### config.mk
export PLATFORM = asap7
export DESIGN_NAME = tube_par_bus_ctrl
export DESIGN_NICKNAME = d
export VERILOG_FILES = /design/src/rtl/tube_par_bus_ctrl.sv
export SDC_FILE = /design/constraint.sdc
export NUM_CORES = 1
export LEC_CHECK = 0
export BUFFER_PORTS_ARGS = -buffer_cell BUFx2_ASAP7_75t_R
export CAP_MARGIN = 25
export CORE_MARGIN = 2
export CORE_UTILIZATION = 30
export CORNER = BC
export CTS_CLUSTER_SIZE = 8
export DETAILED_ROUTE_END_ITERATION = 10
export PLACE_DENSITY = 0.49
export REMOVE_ABC_BUFFERS = 1
export SLEW_MARGIN = 10
export SYNTH_ARGS = -nofsm -noshare
export SYNTH_HDL_FRONTEND = slang
export SYNTH_SLANG_ARGS = --single-unit
export TNS_END_PERCENT = 50
### constraint.sdc
# times in ps, capacitances in fF
create_clock -name clk -period 560 [get_ports clk]
set_input_delay 112 -clock clk [delete_from_list [all_inputs] [get_ports clk]]
set_output_delay 112 -clock clk [all_outputs]
set_load 1 [all_outputs]
### src/rtl/tube_par_bus_ctrl.sv
// Parasite-side bus master for the Tube ULA: turns read/write commands into timed
// chip-select/strobe cycles and synchronises the Tube's NMI, IRQ and reset lines.
module tube_par_bus_ctrl #(
    parameter int SETUP_CYC   = 1,
    parameter int STROBE_CYC  = 3,
    parameter int HOLD_CYC    = 1,
    parameter int SYNC_STAGES = 2
) (
    input  logic       clk,
    input  logic       rst_b,
    input  logic       cmd_valid,
    output logic       cmd_ready,
    input  logic       cmd_write,
    input  logic [2:0] cmd_addr,
    input  logic [7:0] cmd_wdata,
    output logic       rsp_valid,
    input  logic       rsp_ready,
    output logic [7:0] rsp_rdata,
    output logic [2:0] p_addr,
    output logic       p_cs_b,
    output logic       p_rd_b,
    output logic       p_wr_b,
    output logic [7:0] p_data_o,
    output logic       p_data_oe,
    input  logic [7:0] p_data_i,
    input  logic       p_nmi_b,
    input  logic       p_irq_b,
    input  logic       tube_rst_b,
    output logic       nmi,
    output logic       irq,
    output logic       par_reset
);

    typedef enum logic [2:0] {IDLE, SETUP, STROBE, HOLD, RESP} state_t;

    localparam logic [3:0] SETUP_RLD  = 4'(SETUP_CYC - 1);
    localparam logic [3:0] STROBE_RLD = 4'(STROBE_CYC - 1);
    localparam logic [3:0] HOLD_RLD   = 4'(HOLD_CYC - 1);

    state_t                 r_state;
    logic [3:0]             r_cnt;
    logic                   r_write;
    logic [SYNC_STAGES-1:0] r_rst_sync;
    logic [SYNC_STAGES-1:0] r_nmi_sync;
    logic [SYNC_STAGES-1:0] r_irq_sync;
    logic                   w_par_reset_nxt;

    always_ff @(posedge clk or negedge rst_b) begin
        if (!rst_b) begin
            r_rst_sync <= '0;
            r_nmi_sync <= '1;
            r_irq_sync <= '1;
        end else begin
            r_rst_sync <= {r_rst_sync[SYNC_STAGES-2:0], tube_rst_b};
            r_nmi_sync <= {r_nmi_sync[SYNC_STAGES-2:0], p_nmi_b};
            r_irq_sync <= {r_irq_sync[SYNC_STAGES-2:0], p_irq_b};
        end
    end

    assign par_reset = ~r_rst_sync[SYNC_STAGES-1];
    assign nmi       = ~r_nmi_sync[SYNC_STAGES-1];
    assign irq       = ~r_irq_sync[SYNC_STAGES-1];

    // Value par_reset takes after this edge; lets cmd_ready track !par_reset with no lag.
    assign w_par_reset_nxt = ~r_rst_sync[SYNC_STAGES-2];

    always_ff @(posedge clk or negedge rst_b) begin
        if (!rst_b) begin
            r_state   <= IDLE;
            r_cnt     <= '0;
            r_write   <= 1'b0;
            p_addr    <= '0;
            p_cs_b    <= 1'b1;
            p_rd_b    <= 1'b1;
            p_wr_b    <= 1'b1;
            p_data_o  <= '0;
            p_data_oe <= 1'b0;
            cmd_ready <= 1'b0;
            rsp_valid <= 1'b0;
            rsp_rdata <= '0;
        end else begin
            case (r_state)
                IDLE: begin
                    if (cmd_valid && cmd_ready) begin
                        r_state   <= SETUP;
                        r_cnt     <= SETUP_RLD;
                        r_write   <= cmd_write;
                        p_addr    <= cmd_addr;
                        p_data_o  <= cmd_write ? cmd_wdata : 8'h00;
                        p_data_oe <= cmd_write;
                        p_cs_b    <= 1'b0;
                        cmd_ready <= 1'b0;
                    end else begin
                        cmd_ready <= ~w_par_reset_nxt;
                    end
                end
                SETUP: begin
                    if (r_cnt == 4'd0) begin
                        r_state <= STROBE;
                        r_cnt   <= STROBE_RLD;
                        p_rd_b  <= r_write;
                        p_wr_b  <= ~r_write;
                    end else begin
                        r_cnt <= r_cnt - 4'd1;
                    end
                end
                STROBE: begin
                    if (r_cnt == 4'd0) begin
                        if (!r_write) begin
                            rsp_rdata <= p_data_i;
                        end
                        r_state <= HOLD;
                        r_cnt   <= HOLD_RLD;
                        p_rd_b  <= 1'b1;
                        p_wr_b  <= 1'b1;
                    end else begin
                        r_cnt <= r_cnt - 4'd1;
                    end
                end
                HOLD: begin
                    if (r_cnt == 4'd0) begin
                        p_cs_b    <= 1'b1;
                        p_addr    <= '0;
                        p_data_o  <= '0;
                        p_data_oe <= 1'b0;
                        // A read finishing under parasite reset drops its response.
                        if (!r_write && !par_reset) begin
                            r_state   <= RESP;
                            rsp_valid <= 1'b1;
                        end else begin
                            r_state   <= IDLE;
                            cmd_ready <= ~w_par_reset_nxt;
                        end
                    end else begin
                        r_cnt <= r_cnt - 4'd1;
                    end
                end
                RESP: begin
                    if (par_reset || rsp_ready) begin
                        rsp_valid <= 1'b0;
                        r_state   <= IDLE;
                        cmd_ready <= ~w_par_reset_nxt;
                    end
                end
                default: begin
                    r_state <= IDLE;
                end
            endcase
        end
    end

endmodule

# Yosys cells after proc, flatten, opt, wreduce, memory -nomap -nowiden
# Index checks and enable logic that the tools add are counted.
word_totals:
  ff_bits: 39
  input_bits: 27
  out_inout_bits: 28
  word_cells: 89
classes:
  addsub: 1
  n_eq_ne: 12
  n_mux: 38
  n_bitwise: 4
  reduce_logical: 19
op_table:
  columns: ["operator", "n"]
  rows:
  - ["3-bit 2-to-1 mux", 8]
  - ["8-bit 2-to-1 mux", 3]
  - ["4-bit 2-to-1 mux", 4]
  - ["2-bit != test, second input constant", 8]
  - ["4-bit one-hot mux with 4 select lines", 1]
  - ["8-bit one-hot mux with 2 select lines", 1]
  - ["3-bit one-hot mux with 5 select lines", 1]
  - ["1-bit 2-to-1 mux", 13]
  - ["3-bit AND reduction", 4]
  - ["1-bit one-hot mux with 2 select lines", 5]
  - ["4-bit AND reduction", 2]
  - ["3-bit by 2-bit equality test with 1-bit output, second input constant", 2]
  - ["3-bit one-hot mux with 2 select lines", 1]
  - ["2-bit nonzero test", 3]
  - ["5-bit AND reduction", 1]
  - ["4-bit zero test", 1]
  - ["1-bit inverter", 4]
  - ["4-bit nonzero test", 1]
  - ["4-bit by 1-bit subtractor with 4-bit output, second input constant", 1]
  - ["3-bit by 1-bit equality test with 1-bit output, second input constant", 1]
  - ["3-bit equality test, second input constant", 1]
  - ["3-bit zero test", 1]
  - ["1-bit one-hot mux with 3 select lines", 1]
  - ["3-bit nonzero test", 1]
  - ["4 further kinds", 5]

# Logic depth before layout (Yosys ltp)
depth:
  word_depth: 5
  mapped_depth: 6
  mapped_depth_nobuf: 5

# Least setup slack after synthesis
# No wires, ideal clock.
synth_timing:
  path_type: "input-to-reg"
  from: "in cmd_valid"
  to: "reg p_data_o[4]"
  setup_time_ps: 5.7
  arrival_time_ps: 208.6
  t_required_ps: 554.3
  slack_ps: 345.7
  path_stages: 5
  path_buffers: 1
  path_cell_list: "AND2x2 AND3x2 AOI21x1 BUFx2 AO32x1"
synth_via:
  elab_chain_cells: 3
synth_rtl:
  columns: ["item", "line", "text"]
  rows:
  - ["start, declared", "11", "input logic cmd_valid,"]
  - ["1-bit logical AND", "84", "if (cmd_valid && cmd_ready) begin"]
  - ["2-bit != test (no line)", null, null]
  - ["3-bit AND reduction (no line)", null, null]
  - ["end signal, assigned", "89", "p_data_o <= cmd_write ? cmd_wdata : 8'h00;"]
  - ["end, declared", "23", "output logic [7:0] p_data_o,"]
# No other way between the ends.
# A chain may end at the register's enable or synchronous reset.

# Worst setup path in the final report
layout_timing:
  from: "reg cmd_ready"
  to: "out cmd_ready"
layout_rtl:
  columns: ["item", "line", "text"]
  rows:
  - ["start, declared", "12", "output logic cmd_ready,"]
  - ["start signal, assigned", "94", "cmd_ready <= ~w_par_reset_nxt;"]
  - ["start signal, assigned", "132", "cmd_ready <= ~w_par_reset_nxt;"]
  - ["start signal, assigned", "142", "cmd_ready <= ~w_par_reset_nxt;"]
# No word-level cell between the ends.

==> key figures <==
Status
  – Status: completed

Global routing
  – Overall Global Routing Usage: 0.0379
  – Gr ovfl total: 0
  – Number of global-route vias before repair: 1702
  – First-pass GRT wire length: 879 um
  – Largest net degree at the start of global routing: 40

Timing
  – Fin crit period: 231 ps
  – Final hold vios: 0
  – Final worst-path cycle share: 0.413
  – Clk_skew: 3.97 ps
  – Max Slew Vio Count: 0
  – RSZ-0062 raised after global routing: no
  – Worst Hold Slack: 31.2 ps
  – Actual slew at the worst max-slew pin: 139 ps
  – # setup viols final: 0
  – Max-slew headroom: 0.567
  – Final setup TNS: 0 ps
  – Maximum clock rate: 4330 MHz

Drt
  – Pre-antenna DRT Iters: 2
  – Vias: 1794
  – M4 routed WL: 41 um
  – Drt via density: 5.47
  – Final WL: 544 um
  – Initial DRC count: 51
  – WL M2: 233 um
  – WL M3: 238 um
  – DR WL/cell: 1.66 um
  – Detail Route Antenna Nets: 0
  – Residual DRC count: 0

Die
  – DIE AREA: 178 sq um
  – Core ar.: 85.3 sq um
  – DIE HEIGHT: 13.4 um
  – Row count: 34
  – Die X: 13.4 um
  – IO Count: 55
  – Initial core utilization: 0.308

Synthesis
  – Gate Count Post-Synth: 168
  – Mapped cell area: 26.2 sq um
  – Simple-gate share of the synthesized area: 0.136
  – Seq cells post-synth: 39
  – Complex-gate fraction of the synthesized area: 0.193
  – Register area share after synthesis: 0.564
  – Post-synth top area cell: DFFASRHQNx1
  – Top cell type's share of synthesized area: 0.564
  – Largest family of logic cells by synthesized area: compound AO/OA/AOI/OAI gates
  – Netlist cell types: 30
  – Synth warn: 1
  – Largest cells by area after synthesis: DFFASRHQNx1 (56%), INVx1 (5.8%), AO32x1 (4.9%), NAND2x1 (3.0%), NOR2x1 (2.7%)
  – Post-synthesis adder-cell area fraction: 0
  – Avg Synthesized Cell Area: 0.156 sq um
  – Xor and xnor area share after synthesis: 0.0122

Layout
  – Fin nets: 286
  – Share of layout cells above drive strength 1: 0.346
  – Area Overhead vs Synth: 28.1%
  – Fillcell total: 472
  – # diodes: 0

Worst setup path
  – Critical path startpoint category: flop
  – Worst path required time: 448 ps
  – Reg2Reg Depth: 4
  – CP Max Fanout: 3
  – CP Capture Type: output pin
  – Crit path DAT: 119 ps
  – CP Class: flop to output pin

Power
  – P_leak: 13.8 nW
  – Power Density: 13600 mW/mm^2
  – Pwr Total: 0.458 mW
  – Maximum vdd drop: 2.31 mV

Place
  – DPL Wire Length: 416 um
  – PortBufs: 54
  – Gpl congestion: 0.520

Clock network
  – CTS Buffer Depth: 2
  – CTS clk-pin slew, worst paths: 29 ps
  – Root Buffer: BUFx2
  – Hold_buf cts: 0
  – TritonCTS clock tree: built
  – CTS buffer count: 5
  – CTS resizes: 0
  – Setup Buffers After CTS: 0
  – CTS H-Tree Depth: 2
  – Worst-Skew Late Latency: 40 ps
  – Clock sink total: 39

Hold path
  – Worst hold path stage count: 1
  – HP Class: flop to flop

Run
  – Max-Cap Viols: 0
==> kinds of logic (layout without fill, tap and decap cells) <==
family / after synthesis / in the layout
AOI/OAI and AO/OA: 45 / 45
xor gates and xnor gates: 2 / 2
buffers and inverters: 45 / 99
DFF: 39 / 39
other: 1 / 39
and+or+nand+nor: 36 / 36
==> routing by layer <==
metal | vias up | track usage | part of all wire
M7 | - | 0 | 0
M6 | 0 | 0 | 0
M5 | 0 | 0.0152 | 0.057
M4 | 34 | 0.0186 | 0.075
M3 | 80 | 0.0668 | 0.44
M2 | 985 | 0.0862 | 0.43
M1 | 695 | - | -
==> final timing paths <==
path	slack (ps)	startpoint	end
max	329	cmd_ready	cmd_ready
min	31	r_irq_sync[0]	r_irq_sync[1]
max reg2reg	348	r_state[2]	p_data_o[1]
min reg2reg	31	r_irq_sync[0]	r_irq_sync[1]
max in group asynchronous	409	rst_b	p_wr_b
min in group asynchronous	92	rst_b	r_rst_sync[0]
==> report_power, final <==
| group | total, mW | internal [mW] | switching (mW) |
|---|---|---|---|
| logic | 0.221 | 0.118 | 0.103 |
| registers | 0.184 | 0.149 | 0.0349 |
| clock network | 0.0533 | 0.0154 | 0.0379 |
==> synthesized netlist by cell type <==
library cell,instances
NOR3x1,1
BUFx2,3
XNOR2x2,2
AO21x2,6
BUFx4f,1
NOR2x1,8
AO22x1,5
OR3x1,1
NAND3x1,1
AND2x2,6
DFFASRHQNx1,39
OR4x1,2
AO32x1,11
OA21x2,5
OAI21x1,4
OA211x2,4
OR2x2,1
NAND2x1,9
AOI21x1,3
AOI22x1,2
TIEHIx1,1
INVx2,2
BUFx6f,2
AND3x1,4
AO21x1,5
INVx1,35
AND4x1,1
BUFx3,2
AND3x2,1
AND5x2,1
==> sequential cells by signal, indices dropped and copies added (netlist names), 2 cells and up <==
signal / count
r_state: 3
r_rst_sync: 2
rsp_rdata: 8
p_addr: 3
p_data_o: 8
r_nmi_sync: 2
r_irq_sync: 2
r_cnt: 4
==> placed cells by master, fill, tap and decap left out, types with 2 or more instances in the layout <==
cell / count
AND2x2: 6
AND3x1: 4
AO21x1: 5
AO21x2: 6
AO22x1: 5
AO32x1: 11
AOI21x1: 3
AOI22x1: 2
BUFx2: 59
DFFASRHQNx1: 39
INVx1: 35
INVx2: 2
INVx3: 2
NAND2x1: 9
NOR2x1: 8
OA211x2: 4
OA21x2: 5
OAI21x1: 4
OR4x1: 2
TIEHIx1: 39
XNOR2x2: 2
==> critical path: stages (launching register included) <==
cell and delay, ps:
DFFASRHQNx1 53, INVx2 11, BUFx2 15
==> final cells by class <==
type | count | area, sq um | share of cell area
Multi-Input combinational cell | 83 | 8.95 | 0.266
Tap cell | 68 | 1.98 | 0.0590
Timing Repair Buffer | 54 | 3.94 | 0.117
Clock buffer | 5 | 0.365 | 0.0108
Tie cell | 39 | 1.71 | 0.0508
Clock inverter | 3 | 0.233 | 0.00694
Sequential cell | 39 | 14.8 | 0.440
Inverter | 37 | 1.65 | 0.0490
==> metrics by stage <==
| stage | util | std cells | setup WS, ps | cell area, sq um |
|---|---|---|---|---|
| floorplan | - | 198 | 339 | 27.1 |
| global placement | 0.387 | 320 | 312 | 33.0 |
| detailed placement | 0.387 | 320 | 310 | 33.0 |
| CTS | 0.394 | 328 | 326 | 33.6 |
| global route | 0.394 | 328 | 322 | 33.6 |
| finish | 0.394 | 328 | 329 | 33.6 |
No activity file was read; power rests on OpenSTA's default activity.
